<file path="config.mk">
export PLATFORM = ihp-sg13g2
export DESIGN_NAME = pipe_skid_reg_flat
export DESIGN_NICKNAME = d
export VERILOG_FILES = /design/src/rtl/pipe_pkg.sv /design/src/rtl/pipe_skid_reg_if.sv /design/src/rtl/pipe_stats_ctr.sv /design/src/rtl/pipe_skid_reg.sv /design/src/flat_wrapper.sv
export SDC_FILE = /design/constraint.sdc
export NUM_CORES = 1
export LEC_CHECK = 0
export BUFFER_PORTS_ARGS = -buffer_cell sg13g2_buf_2
export CAP_MARGIN = 20
export CORE_UTILIZATION = 49
export DETAILED_ROUTE_END_ITERATION = 10
export HOLD_SLACK_MARGIN = 0.15
export PLACE_DENSITY = 0.81
export SLEW_MARGIN = 20
export SYNTH_ARGS = -nofsm -noshare
export SYNTH_HDL_FRONTEND = slang
export SYNTH_HIERARCHICAL = 1
export SYNTH_SLANG_ARGS = --single-unit
</file>
<file path="constraint.sdc">
create_clock -name clk -period 2.42 [get_ports clk]
set_input_delay 0.484 -clock clk [delete_from_list [all_inputs] [get_ports clk]]
set_output_delay 0.484 -clock clk [all_outputs]
set_load 0.02 [all_outputs]
</file>
<file path="src/rtl/pipe_pkg.sv">
// Shared definitions for the skid-buffered pipeline register: FSM encoding and
// the default statistics counter width.
package pipe_pkg;

  typedef enum logic [1:0] {
    ST_EMPTY = 2'd0,
    ST_BUSY  = 2'd1,
    ST_FULL  = 2'd2
  } pipe_state_e;

  localparam int unsigned PIPE_COUNT_W = 32;

endpackage

</file>
<file path="src/rtl/pipe_skid_reg_if.sv">
// Valid/ready handshake bundle for one pipeline stage boundary: the upstream
// (in_*) and downstream (out_*) sides of a pipe_skid_reg.
interface pipe_skid_reg_if #(
  parameter int unsigned WIDTH = 32
);

  logic             in_valid;
  logic             in_ready;
  logic [WIDTH-1:0] in_data;
  logic             out_valid;
  logic             out_ready;
  logic [WIDTH-1:0] out_data;

  // Environment side: produces upstream data, consumes downstream data
  modport master (
    output in_valid, in_data, out_ready,
    input  in_ready, out_valid, out_data
  );

  // Register side
  modport slave (
    input  in_valid, in_data, out_ready,
    output in_ready, out_valid, out_data
  );

endinterface

</file>
<file path="src/rtl/pipe_stats_ctr.sv">
// Free-running event counter for pipeline statistics; wraps modulo 2^COUNT_W
// and is cleared only by the asynchronous reset.
module pipe_stats_ctr #(
  parameter int unsigned COUNT_W = 32
) (
  input  logic               clk,
  input  logic               clr,
  input  logic               inc,
  output logic [COUNT_W-1:0] cnt
);

  always_ff @(posedge clk or posedge clr) begin
    if (clr) begin
      cnt <= '0;
    end else if (inc) begin
      cnt <= cnt + COUNT_W'(1);
    end
  end

endmodule

</file>
<file path="src/rtl/pipe_skid_reg.sv">
// Pipeline register with valid/ready handshake, one-entry skid buffer, sync flush
// and registered in_ready. Optional stall/transfer counters under PIPE_STATS_EN.
module pipe_skid_reg
  import pipe_pkg::*;
#(
  parameter int unsigned      WIDTH      = 32,
  parameter logic [WIDTH-1:0] RESET_DATA = '0,
  parameter int unsigned      COUNT_W    = PIPE_COUNT_W
) (
  input  logic               clk,
  input  logic               clr,
  input  logic               flush,
  pipe_skid_reg_if.slave     bus,
  output logic [COUNT_W-1:0] stall_cnt,
  output logic [COUNT_W-1:0] xfer_cnt
);

  pipe_state_e      state_q, state_d;
  logic [WIDTH-1:0] main_p0, main_d;
  logic [WIDTH-1:0] skid_p0, skid_d;
  logic             in_ready_q;
  logic             in_fire, out_fire;

  assign bus.in_ready  = in_ready_q;
  assign bus.out_valid = (state_q != ST_EMPTY);
  assign bus.out_data  = main_p0;

  assign in_fire  = bus.in_valid & in_ready_q;
  assign out_fire = bus.out_valid & bus.out_ready;

  always_comb begin
    state_d = state_q;
    main_d  = main_p0;
    skid_d  = skid_p0;
    if (flush) begin
      // Squash wins over any transfer; an accepted input is silently discarded
      state_d = ST_EMPTY;
      main_d  = RESET_DATA;
      skid_d  = RESET_DATA;
    end else begin
      unique case (state_q)
        ST_EMPTY: begin
          if (in_fire) begin
            state_d = ST_BUSY;
            main_d  = bus.in_data;
          end
        end
        ST_BUSY: begin
          if (in_fire && out_fire) begin
            main_d = bus.in_data;
          end else if (in_fire) begin
            state_d = ST_FULL;
            skid_d  = bus.in_data;
          end else if (out_fire) begin
            state_d = ST_EMPTY;
          end
        end
        ST_FULL: begin
          if (out_fire) begin
            state_d = ST_BUSY;
            main_d  = skid_p0;
          end
        end
        default: state_d = ST_EMPTY;
      endcase
    end
  end

  // Stage p0: state, ready and payload registers
  always_ff @(posedge clk or posedge clr) begin
    if (clr) begin
      state_q    <= ST_EMPTY;
      in_ready_q <= 1'b1;
      main_p0    <= RESET_DATA;
      skid_p0    <= RESET_DATA;
    end else begin
      state_q    <= state_d;
      in_ready_q <= (state_d != ST_FULL);
      main_p0    <= main_d;
      skid_p0    <= skid_d;
    end
  end

`ifdef PIPE_STATS_EN
  logic stall_ev;
  assign stall_ev = bus.out_valid & ~bus.out_ready;

  pipe_stats_ctr #(.COUNT_W(COUNT_W)) u_stall_ctr (
    .clk (clk),
    .clr (clr),
    .inc (stall_ev),
    .cnt (stall_cnt)
  );

  pipe_stats_ctr #(.COUNT_W(COUNT_W)) u_xfer_ctr (
    .clk (clk),
    .clr (clr),
    .inc (out_fire),
    .cnt (xfer_cnt)
  );
`else
  assign stall_cnt = '0;
  assign xfer_cnt  = '0;
`endif

endmodule

</file>
<file path="src/flat_wrapper.sv">
// flat-port wrapper written by rule: the top's interface ports become plain ports
module pipe_skid_reg_flat import pipe_pkg::*;
#(
  parameter int unsigned      WIDTH      = 32,
  parameter logic [WIDTH-1:0] RESET_DATA = '0,
  parameter int unsigned      COUNT_W    = PIPE_COUNT_W
)
  (clk, clr, flush, stall_cnt, xfer_cnt, bus_in_valid, bus_in_data, bus_out_ready, bus_in_ready, bus_out_valid, bus_out_data);
  pipe_skid_reg_if #(.WIDTH(WIDTH)) bus_i ();
  input  logic clk;
  input  logic clr;
  input  logic flush;
  output logic [COUNT_W-1:0] stall_cnt;
  output logic [COUNT_W-1:0] xfer_cnt;
  input wire logic [$bits(bus_i.in_valid)-1:0] bus_in_valid;
  input wire logic [$bits(bus_i.in_data)-1:0] bus_in_data;
  input wire logic [$bits(bus_i.out_ready)-1:0] bus_out_ready;
  output wire logic [$bits(bus_i.in_ready)-1:0] bus_in_ready;
  output wire logic [$bits(bus_i.out_valid)-1:0] bus_out_valid;
  output wire logic [$bits(bus_i.out_data)-1:0] bus_out_data;
  assign bus_i.in_valid = bus_in_valid;
  assign bus_i.in_data = bus_in_data;
  assign bus_i.out_ready = bus_out_ready;
  assign bus_in_ready = bus_i.in_ready;
  assign bus_out_valid = bus_i.out_valid;
  assign bus_out_data = bus_i.out_data;
  pipe_skid_reg #(.WIDTH(WIDTH), .RESET_DATA(RESET_DATA), .COUNT_W(COUNT_W)) u_core (.clk(clk), .clr(clr), .flush(flush), .bus(bus_i), .stall_cnt(stall_cnt), .xfer_cnt(xfer_cnt));
endmodule
</file>
* Word level (Yosys, flattened, before mapping)
Index checks and enable logic that the tools add are counted.
** Cells by class
- Reductions and logical operators :: 8
- Muxes and demuxes :: 15
- Bitwise operators :: 2
- Equal/unequal tests :: 7
** Operators by type and width (number)
- $mux W32 :: 7
- $pmux W32 S3 :: 1
- $mux W2 :: 6
- $ne A3 B2 Y1 const B :: 3
- $pmux W2 S3 :: 1
- $reduce_bool A2 Y1 :: 3
- $ne A2 B2 Y1 const B :: 2
- $reduce_and A4 Y1 :: 1
- $reduce_bool A4 Y1 :: 1
- $reduce_and A3 Y1 :: 1
- $and A1 B1 Y1 :: 2
- $eq A2 B1 Y1 const B :: 1
- $eq A2 B2 Y1 const B :: 1
- $logic_not A2 Y1 :: 1
- $logic_and A1 B1 Y1 :: 1
** Storage, ports and cells
- Input bits :: 37
- Output and inout port bits :: 98
- Bits in registers :: 67
- Word-level logic and storage cells :: 36

* Longest topological paths before layout
Gate-level depths: netlist of the first run.
- Depth in word-level cells :: 8
- Depth in mapped cells :: 6

* Worst setup path after synthesis of the first run
Ideal clock, no wire load.
- Path kind :: input to register
- Start :: input flush
- End :: register u_core.skid_p0[0]
- Library setup time :: 0.128 ns
- Cell stages on the path :: 6
- Required time :: 2.292 ns
- Slack :: 1.116 ns
- Arrival :: 1.176 ns
- Cell sequence :: buf_8 -> or2_1 -> nor4_2 -> buf_8 -> nand2_2 -> o21ai_1
** Between the ends
- Cells in the longest elaborated chain, start to end :: 2
- Elaborated cells between the ends (all ways) :: 5
- Those cells by class :: eq/ne: 1; mux: 1; reduce/logical: 3
** RTL lines
- start: declaration :: line flat_wrapper.sv:12 : input logic flush;
- $ne A2 B2 Y1 (no source line) / $reduce_bool A2 Y1 (equally long branches)
- $reduce_and A3 Y1 (no source line)
- end signal: assignment :: line pipe_skid_reg.sv:80 : skid_p0 <= skid_d;
- end: declaration :: line pipe_skid_reg.sv:20 : logic [WIDTH-1:0] skid_p0, skid_d;
Several ways; a longest one is shown, not always the timed one.
A chain may end at the register's enable or synchronous reset.

* Worst setup path after layout of the first run
- Start :: register u_core.state_q[1]
- End :: register u_core.main_p0[7], in the netlist u_core/bus.out_data[7]
** Between the ends
- Cells in the longest elaborated chain, start to end :: 5
- Elaborated cells between the ends (all ways) :: 13
- Those cells by class :: eq/ne: 5; mux: 2; bitwise: 1; reduce/logical: 5
** RTL lines
- start: declaration :: line pipe_skid_reg.sv:18 : pipe_state_e state_q, state_d;
- start signal: assignment :: line pipe_skid_reg.sv:77 : state_q <= state_d;
- $reduce_bool A2 Y1 :: line pipe_skid_reg.sv:25 : assign bus.out_valid = (state_q != ST_EMPTY);
- $and A1 B1 Y1 :: line pipe_skid_reg.sv:29 : assign out_fire = bus.out_valid & bus.out_ready;
- $logic_and A1 B1 Y1 :: line pipe_skid_reg.sv:49 : if (in_fire && out_fire) begin
- $ne A3 B2 Y1 (no source line)
- $reduce_and A4 Y1 (no source line)
- end signal: assignment :: line pipe_skid_reg.sv:79 : main_p0 <= main_d;
- end: declaration :: line pipe_skid_reg.sv:19 : logic [WIDTH-1:0] main_p0, main_d;
Several ways; a longest one is shown, not always the timed one.

==> results of run 1 <==
==> power groups by stage <==
| stage | combinational, mW | clock [mW] | sequential (mW) |
|---|---|---|---|
| 3_5_place_dp | 0.267 | 0 | 1.61 |
| 3_3_place_gp | 0.260 | 0 | 1.61 |
| 2_1_floorplan | 0.162 | 0 | 1.64 |
| 5_1_grt | 0.298 | 0.906 | 1.60 |
| 6_report | 0.272 | 0.825 | 1.60 |
| 4_1_cts | 0.268 | 0.846 | 1.60 |
==> metrics by stage <==
stage	worst slack (ps)	cells
6_report	964	523
5_1_grt	840	523
4_1_cts	983	523
3_5_place_dp	691	493
3_3_place_gp	747	493
2_1_floorplan	557	468
==> worst paths after layout <==
path | from | endpoint | slack, ps | cells past startpoint
setup / recovery | u_core/state_q[1] | u_core/bus.out_data[7] | 960 | 6
hold / removal | u_core/skid_p0[19] | u_core/skid_p0[19] | 300 | 2
setup reg to reg | u_core/state_q[1] | u_core/bus.out_data[7] | 960 | 6
hold reg to reg | u_core/skid_p0[19] | u_core/skid_p0[19] | 300 | 2
max in group asynchronous | clr | u_core/skid_p0[9] | 1450 | 4
min in group asynchronous | clr | u_core/skid_p0[21] | 430 | 2
==> flip-flops by register name, indices dropped and copies added (netlist names) <==
name	flops
u_core/bus.in_ready	1
u_core/bus.out_data	32
u_core/skid_p0	32
u_core/state_q	2
==> cells by family after synthesis <==
family                 count (synthesis)  synth area share, %
flip-flops                            67                 51.9
AO/OA/AOI/OAI                         99                 17.0
AND/OR/NAND/NOR                      108                 15.7
XOR/XNOR                               1                0.230
buffers and inverters                129                 15.0
other                                  1                0.115
==> synthesized netlist by cell type, drive strengths merged <==
cell	n
nor2b	34
tielo	1
inv	36
or2	2
dfrbpq	67
nand2	33
nand3b	1
buf	93
a21oi	33
o21ai	34
nor4	1
nand3	1
and2	1
a221oi	32
or3	1
nor2	32
xnor2	1
nand2b	2
==> per-layer routing <==
| layer | share of wire [%] | vias up | global-route usage (%) |
|---|---|---|---|
| Metal3 | 46 | 63 | 13.3 |
| Metal4 | 2.7 | 0 | 0 |
| Metal5 | 0 | - | 0 |
| Metal1 | - | 1492 | - |
| Metal2 | 52 | 1228 | 19.9 |
==> cell type report <==
| type | instances | area [sq um] | area share (%) |
|---|---|---|---|
| Clock buffer | 17 | 392 | 5.24 |
| Clock inverter | 13 | 70.8 | 0.947 |
| Inverter | 36 | 196 | 2.62 |
| Multi-Input combinational cell | 208 | 2080 | 27.8 |
| Sequential cell | 67 | 3280 | 43.9 |
| Tie cell | 64 | 464 | 6.22 |
| Timing Repair Buffer | 118 | 987 | 13.2 |
==> worst min-delay path: cells and delay by family (launching register included) <==
kind	cells	cell delay (ps)
flip-flops	1	170
buffers and inverters	1	40
AO/OA/AOI/OAI	1	60
==> flow_summary.yaml, run 1 <==
clock_network:
  cts_resized: 0
  cts_tree: "built"
  cts-root-buf: "buf_4"
  path_clk_slew_ps: 30
  cts.sinks: 67
  cts_buffer_depth: 2
  post-cts-setup-buffers: 0
  holdBufCountCts: 0
  cts_buffers: 17
  htreeDepth: 4
  insertion_delay_ps: 330
worst_setup_path:
  worstPathRequired_ps: 2610
  worstPathArrival_ps: 1650
  cp-end-kind: "flop"
  cp_common_cell: "buf_1"
  critPathMaxFanout: 8
  critical_path_buf_inv_count: 3
  crit_type: "flop to flop"
  start_kind: "flop"
  cp_cell_sequence: "nand3_1 > buf_1 > buf_1 > buf_1 > nor2b_1 > a221oi_1"
  slowest_stage: "nand3_1"
  cpLargestDelayFamily: "buffers and inverters"
  cpPeakStageDelay_ps: 340
synthesis:
  synth.distinct_cells: 21
  syn_inst: 405
  synth_top_area_share_pct: 51.9
  yosys_warnings: 4
  ys_ff_latch: 67
  syn_area_per_cell_sq_um: 15.6
  yosysTopAreaCell: "dfrbpq_1"
  ys_seq_area_share_pct: 51.9
  synth_area_sq_um: 6320
  synthTopCellsByArea: "dfrbpq_1, buf_1, a221oi_1"
global_routing:
  grt_pass1_wl_microns: 19900
  grt_pass1_vias: 2969
  antenna_found_initial: 0
  overflow: 0
  grtUsageTotal_pct: 8.11
  grt_max_degree: 17
sta:
  rsz0062_at_grt: "false"
  finalSetupViolCount: 0
  fmax_mhz: 687
  drv_slew: 0
  hold_ws_ps: 301
  clock_skew_ps: 4.25
  drv_fanout: 1
  slew_headroom_pct: 81.6
  fin_setup_tns_ps: 0
  fin_crit_ps: 1460
  tightest_slew_ps: 460
  fin_crit_sh_pct: 60.2
  hold_viol: 0
routing:
  viasPerCell: 5.32
  vias: 2783
  wl_per_cell_microns: 24.5
  first_pass_iters: 4
  metal2_length_microns: 6620
  wl_metal4_microns: 352
  drt_iter0_markers: 210
  drc: 0
  dr_wl_metal3_microns: 5850
  ant_nets: 0
  wl_microns: 12800
run_status:
  outcome: "complete, but fails checks"
  violations: "max-fanout violations"
die:
  taps: 0
  die_w_microns: 149
  coreArea_sq_um: 12400
  die_h_microns: 149
  io_pins: 135
  initial_core_util_pct: 50.9
  row_count: 29
  die-area_sq_um: 22100
place:
  post-dp-hpwl_microns: 10500
  post_dp_cell_area_sq_um: 7010
  numPortBuffers: 70
  gp_congestion: 0.568
power_and_ir_drop:
  p_clk_share_pct: 30.6
  p_int_mw: 2.18
  power_switching_share_pct: 19.2
  power.total_mw: 2.69
  ir_drop_v: 0.00423
  seqPwrFrac_pct: 59.2
  p_switching_mw: 0.516
  p_per_area_nw_per_um2: 360
  leakage_nw: 345
  pwr-share-comb_pct: 10.1
finish:
  diodes: 0
  design_area_sq_um: 7470
  fillers: 675
  final_cell_mix: "buf_2, dfrbpq_1, tielo"
  final_core_util_pct: 60.2
  drive_gt1_share_pct: 23.1
  final_nets: 549
  final_common_cell: "buf_2"
  area_growth_pct: 18.2
worst_hold_path:
  hp-class: "flop to flop"
job:
  maxCapViolations: 0
(Power assumes the default switching activity.)
==> run 2: changes to the inputs <==
Settings changed: ABC_AREA set to 1, CORE_UTILIZATION 49 to 47, PLACE_DENSITY 0.81 to 0.8.
Clock period 2.42 ns to 1.25 ns, I/O delays scaled along.
==> run 2 against run 1 <==
Compared with the run above: the run still ends with max-fanout violations unresolved; first-iteration DRC count fell by 13%; routed wire length rose by 12%; total power rose by 98%; count of clock-buffer cells in the layout did not move; combinational power rose by 130%; clock power rose by 95%; critical path depth rose by 1; worst setup slack got worse by 860 ps; sequential share of layout area fell by 4.7 points; die area rose by 9.3%; sequential power rose by 92%.
==> flow_summary.yaml, run 2 <==
worst_setup_path:
  start_kind: "input pin"
  ff2ff_setup_slack_ps: 140
  critPathMaxFanout: 8
  cp_cell_sequence: "dlygate4sd3_1 > buf_2 > nor2_1 > buf_1 > buf_1 > nand4_1 > nand2_1"
  crit_type: "input pin to flop"
  worstPathRequired_ps: 1460
  reg2reg_from: "u_core/state_q[1]"
  worstPathArrival_ps: 1360
  r2r-end: "u_core/bus.out_data[9]"
  rr_worst_depth: 8
  cp_common_cell: "buf_1"
  cp-end-kind: "flop"
  cpPeakStageDelay_ps: 360
  slowest_stage: "dlygate4sd3_1"
routing:
  viasPerCell: 5.24
  drc: 0
  wl_microns: 14400
  drt_iter0_markers: 182
  first_pass_iters: 4
  ant_nets: 0
  vias: 3373
  wl_per_cell_microns: 22.4
sta:
  hold_viol: 0
  slew_headroom_pct: 90.0
  worst_slack_ps: 107
  clock_skew_ps: 3.97
  fin_setup_tns_ps: 0
  rsz0062_at_grt: "false"
  fin_crit_sh_pct: 91.5
  hold_ws_ps: 163
  tightest_slew_ps: 250
  finalSetupViolCount: 0
  drv_fanout: 1
  drv_slew: 0
  fin_crit_ps: 1140
  fmax_mhz: 875
finish:
  final_common_cell: "nand2_1"
  area_growth_pct: 23.0
  diodes: 0
  final_core_util_pct: 59.5
  layout.cells.non_filler: 644
  final_nets: 670
  design_area_sq_um: 8370
  drive_gt1_share_pct: 17.5
  final_cell_mix: "nand2_1, buf_2, nand3_1"
synthesis:
  synth_flop_cell: "dfrbpq_1"
  synthTopCellsByArea: "dfrbpq_1, nand2_1, nand3_1"
  yosysTopAreaCell: "dfrbpq_1"
  yosysMostFrequentCell: "nand2_1"
  ys_ff_latch: 67
  synth.distinct_cells: 20
  synth_top_area_share_pct: 48.3
  yosys_warnings: 4
  synth_common_cells: "nand2_1, buf_1, nand3_1"
  syn_inst: 501
  ys_seq_area_share_pct: 48.3
  syn_area_per_cell_sq_um: 13.6
  synth_area_sq_um: 6800
die:
  die_w_microns: 155
  taps: 0
  die_h_microns: 155
  initial_core_util_pct: 48.4
  die-area_sq_um: 24100
  io_pins: 135
  coreArea_sq_um: 14100
  row_count: 31
worst_hold_path:
  worstHoldEndpoint: "u_core/skid_p0[11]"
  min_path_cells: 4
  hp-class: "input pin to flop"
  hold_start: "bus_in_data[11]"
clock_network:
  insertion_delay_ps: 330
  cts_buffers: 17
  cts-root-buf: "buf_4"
  path_clk_slew_ps: 30
  post-cts-setup-buffers: 0
  htreeDepth: 4
  cts.sinks: 67
  cts_tree: "built"
  cts_buffer_depth: 2
power_and_ir_drop:
  ir_drop_v: 0.0133
  p_per_area_nw_per_um2: 636
  leakage_nw: 405
  power.total_mw: 5.32
place:
  place_ws_ps: 88.3
  post-dp-hpwl_microns: 11400
  gp_congestion: 0.541
  place_inst: 599
  numPortBuffers: 70
  post_dp_cell_area_sq_um: 7650
global_routing:
  grtUsageTotal_pct: 8.15
  grt_pass1_vias: 3531
  grt_pass1_wl_microns: 22700
  overflow: 0
  grt_max_degree: 17
  antenna_found_initial: 0
run_status:
  outcome: "complete, but fails checks"
  violations: "max-fanout violations"
job:
  maxCapViolations: 0
## run 2: cell count changes after synthesis, sizes merged, moves of 2 or more
cell / change
nor2b: -32
nand2b: +18
buf: +6
nor3: +20
a21oi: -30
nand3: +78
nand2: +71
inv: +4
o21ai: -2
nor2: -11
or2: -2
a221oi: -32
nand4: +13
## run 2: worst max path at each step
stage	from	endpoint	slack, ps	cells past startpoint
floorplan	clr	u_core/bus.in_ready	210	1
finish	bus_out_ready	u_core/skid_p0[19]	110	7
global placement	bus_in_valid	u_core/bus.out_data[15]	140	8
detailed placement	bus_in_valid	u_core/bus.out_data[8]	90	8
CTS	u_core/state_q[0]	u_core/bus.out_data[8]	90	9
global route	u_core/state_q[0]	u_core/bus.out_data[9]	20	9
## run 2: power breakdown
part / switching, mW / internal, mW
sequential: 0.0402 / 3.04
clock: 0.620 / 0.995
combinational: 0.406 / 0.220
total: 1.07 / 4.26
## run 2: layer usage
layer / routed length [microns] / vias up / GRT usage (%)
Metal1: - / 1813 / -
Metal2: 8140 / 1495 / 21.1
Metal3: 6020 / 65 / 12.5
Metal4: 252 / 0 / 0
Metal5: 0 / - / 0
## run 2: cell families (layout without fill, tap and decap cells)
| kind of cell | count (synthesis) | count (layout) | synth area share [%] |
|---|---|---|---|
| and+or+nand+nor | 259 | 259 | 31.8 |
| buffers and inverters | 139 | 219 | 15.2 |
| DFF | 67 | 67 | 48.3 |
| AOI/OAI and AO/OA | 35 | 35 | 4.67 |
| other | 1 | 64 | 0.107 |
## run 2: critical path: cells and delay by family
| family | cells | cell delay [ps] |
|---|---|---|
| buf+inv | 4 | 790 |
| simple gates | 3 | 330 |
## run 2: final cells by class
class	instances	area (sq um)
Fill cell	753	5690
Tie cell	64	464
Clock buffer	17	392
Sequential cell	67	3280
Timing Repair Buffer	149	1460
Multi-Input combinational cell	294	2480
Clock inverter	13	70.8
Inverter	40	221
## run 2: repair_timing
action	4_1_cts	5_1_grt
endpoints found under the hold margin	14	1
setup endpoints to repair	0	5
gates resized for setup	0	2
hold buffers	14	1
==> run 3: changes to the inputs <==
==> constraint.sdc (replaced) <==
create_clock -name clk -period 1.25 [get_ports clk]
set_input_delay 0.0625 -clock clk [delete_from_list [all_inputs] [get_ports clk]]
set_output_delay 0.0625 -clock clk [all_outputs]
set_load 0.02 [all_outputs]
==> run 3 against run 2 <==
Compared with the run above: the flow still finishes with violations (max-fanout violations); count of clock-buffer cells in the layout stayed put; cell area rose by 5.4%; global-route usage increased by 0.53 points; largest power group unchanged.
==> flow_summary.yaml, run 3 (synthesis gave the netlist of run 2 again) <==
routing:
  wl_per_cell_microns: 23.0
  ant_nets: 0
  wl_microns: 15500
  viasPerCell: 5.31
  drc: 0
  vias: 3586
  first_pass_iters: 4
  drt_iter0_markers: 330
sta:
  hold_ws_ps: 291
  clock_skew_ps: 4.51
  fin_setup_tns_ps: 0
  drv_fanout: 1
  fin_crit_ps: 1170
  tightest_slew_ps: 252
  rsz0062_at_grt: "false"
  drv_slew: 0
  slew_headroom_pct: 90.0
  fmax_mhz: 858
  finalSetupViolCount: 0
  fin_crit_sh_pct: 93.3
  hold_viol: 0
worst_setup_path:
  worstPathArrival_ps: 1380
  cp-end-kind: "flop"
  cp_cell_sequence: "nor3_2 > buf_2 > nand4_1 > dlygate4sd3_1 > nand2_1"
  worstPathRequired_ps: 1470
  cpPeakStageDelay_ps: 420
  reg2reg_from: "u_core/state_q[1]"
  crit_type: "flop to flop"
  ff2ff_setup_slack_ps: 80
  slowest_stage: "dlygate4sd3_1"
  rr_worst_depth: 5
  start_kind: "flop"
  r2r-end: "u_core/skid_p0[29]"
  critPathMaxFanout: 5
die:
  initial_core_util_pct: 48.4
  io_pins: 135
  row_count: 31
  die-area_sq_um: 24100
  coreArea_sq_um: 14100
  die_h_microns: 155
  die_w_microns: 155
  taps: 0
clock_network:
  cts.sinks: 67
  cts_tree: "built"
  path_clk_slew_ps: 30
  htreeDepth: 4
  insertion_delay_ps: 330
  cts_buffer_depth: 2
  cts_buffers: 17
  cts-root-buf: "buf_4"
run_status:
  violations: "max-fanout violations"
  outcome: "complete, but fails checks"
finish:
  area_growth_pct: 29.6
  final_cell_mix: "nand2_1, nand3_1, buf_2"
  fillers: 715
  final_nets: 701
  final_common_cell: "nand2_1"
  drive_gt1_share_pct: 15.9
  diodes: 0
worst_hold_path:
  hold_start: "u_core/bus.out_data[21]"
  hp-class: "flop to flop"
  worstHoldEndpoint: "u_core/bus.out_data[21]"
  min_path_cells: 2
place:
  numPortBuffers: 70
  gp_congestion: 0.537
  post-dp-hpwl_microns: 11700
power_and_ir_drop:
  p_clk_share_pct: 30.1
  ir_drop_v: 0.0107
  p_per_area_nw_per_um2: 612
  p_int_mw: 4.30
  seqPwrFrac_pct: 57.2
  pwr-share-comb_pct: 12.7
  p_switching_mw: 1.09
  power_switching_share_pct: 20.2
  leakage_nw: 387
  power.total_mw: 5.39
global_routing:
  grtUsageTotal_pct: 8.69
  grt_max_degree: 17
  grt_pass1_wl_microns: 23900
  grt_pass1_vias: 3615
  antenna_found_initial: 0
  overflow: 0
job:
  maxCapViolations: 0
[run 3: cell count changes in the layout (fill, tap and decap cells not counted), sizes merged]
cell         before  now
buf             151  156
dlygate4sd3      15   41
[run 3: area by class of cell]
type	count	area, sq um	share of cell area [%]
multi-input cells	294	2480	28.1
tie cells	64	464	5.27
repair buffers	180	1910	21.6
flip-flops and latches	67	3280	37.2
clock buffers	17	392	4.45
clock inverters	13	70.8	0.803
inverters	40	221	2.51
[run 3: critical path: cells and delay by family, from the launching register on]
kind | cells | cell delay [ps]
DFF | 1 | 210
buffers and inverters | 2 | 560
and+or+nand+nor | 3 | 290
[run 3: how the worst max path moves through the flow]
stage	depth (start not counted)	slack [ps]	from	to
2_1_floorplan	8	250	u_core/state_q[0]	u_core/bus.out_data[0]
3_3_place_gp	5	190	u_core/state_q[0]	u_core/skid_p0[17]
3_5_place_dp	6	150	u_core/state_q[0]	u_core/skid_p0[8]
4_1_cts	5	60	u_core/state_q[1]	u_core/skid_p0[28]
5_1_grt	5	7	u_core/state_q[1]	u_core/skid_p0[28]
6_report	5	80	u_core/state_q[1]	u_core/skid_p0[29]
[run 3: repair_timing]
item | in CTS | in global routing
hold buffers | 41 | 0
gates resized for setup | 0 | 1
endpoints found under the setup margin | 0 | 3
setup buffers | 0 | 2
hold endpoints to repair | 79 | 0
[run 3: power by group through the flow]
stage	registers (mW)	logic [mW]	clock network, mW
2_1_floorplan	3.15	0.376	0
3_3_place_gp	3.11	0.579	0
3_5_place_dp	3.11	0.593	0
4_1_cts	3.08	0.669	1.64
5_1_grt	3.09	0.751	1.75
6_report	3.08	0.685	1.62
[run 3: layer usage]
| layer | up-vias | wire length [microns] | GRT usage (%) |
|---|---|---|---|
| Metal3 | 104 | 6020 | 12.4 |
| Metal5 | - | 19 | 0 |
| Metal4 | 3 | 688 | 0 |
| Metal1 | 1878 | - | - |
| Metal2 | 1601 | 8770 | 23.7 |
[run 3: through the flow]
| stage | instances | instance area, sq um | utilization (%) | setup WS [ps] |
|---|---|---|---|---|
| 2_1_floorplan | 564 | 7260 | - | 252 |
| 3_3_place_gp | 602 | 7670 | 54.5 | 191 |
| 3_5_place_dp | 602 | 7670 | 54.5 | 147 |
| 4_1_cts | 673 | 8800 | 62.6 | 59.9 |
| 5_1_grt | 675 | 8820 | 62.7 | 6.92 |
| 6_report | 675 | 8820 | 62.7 | 83.9 |
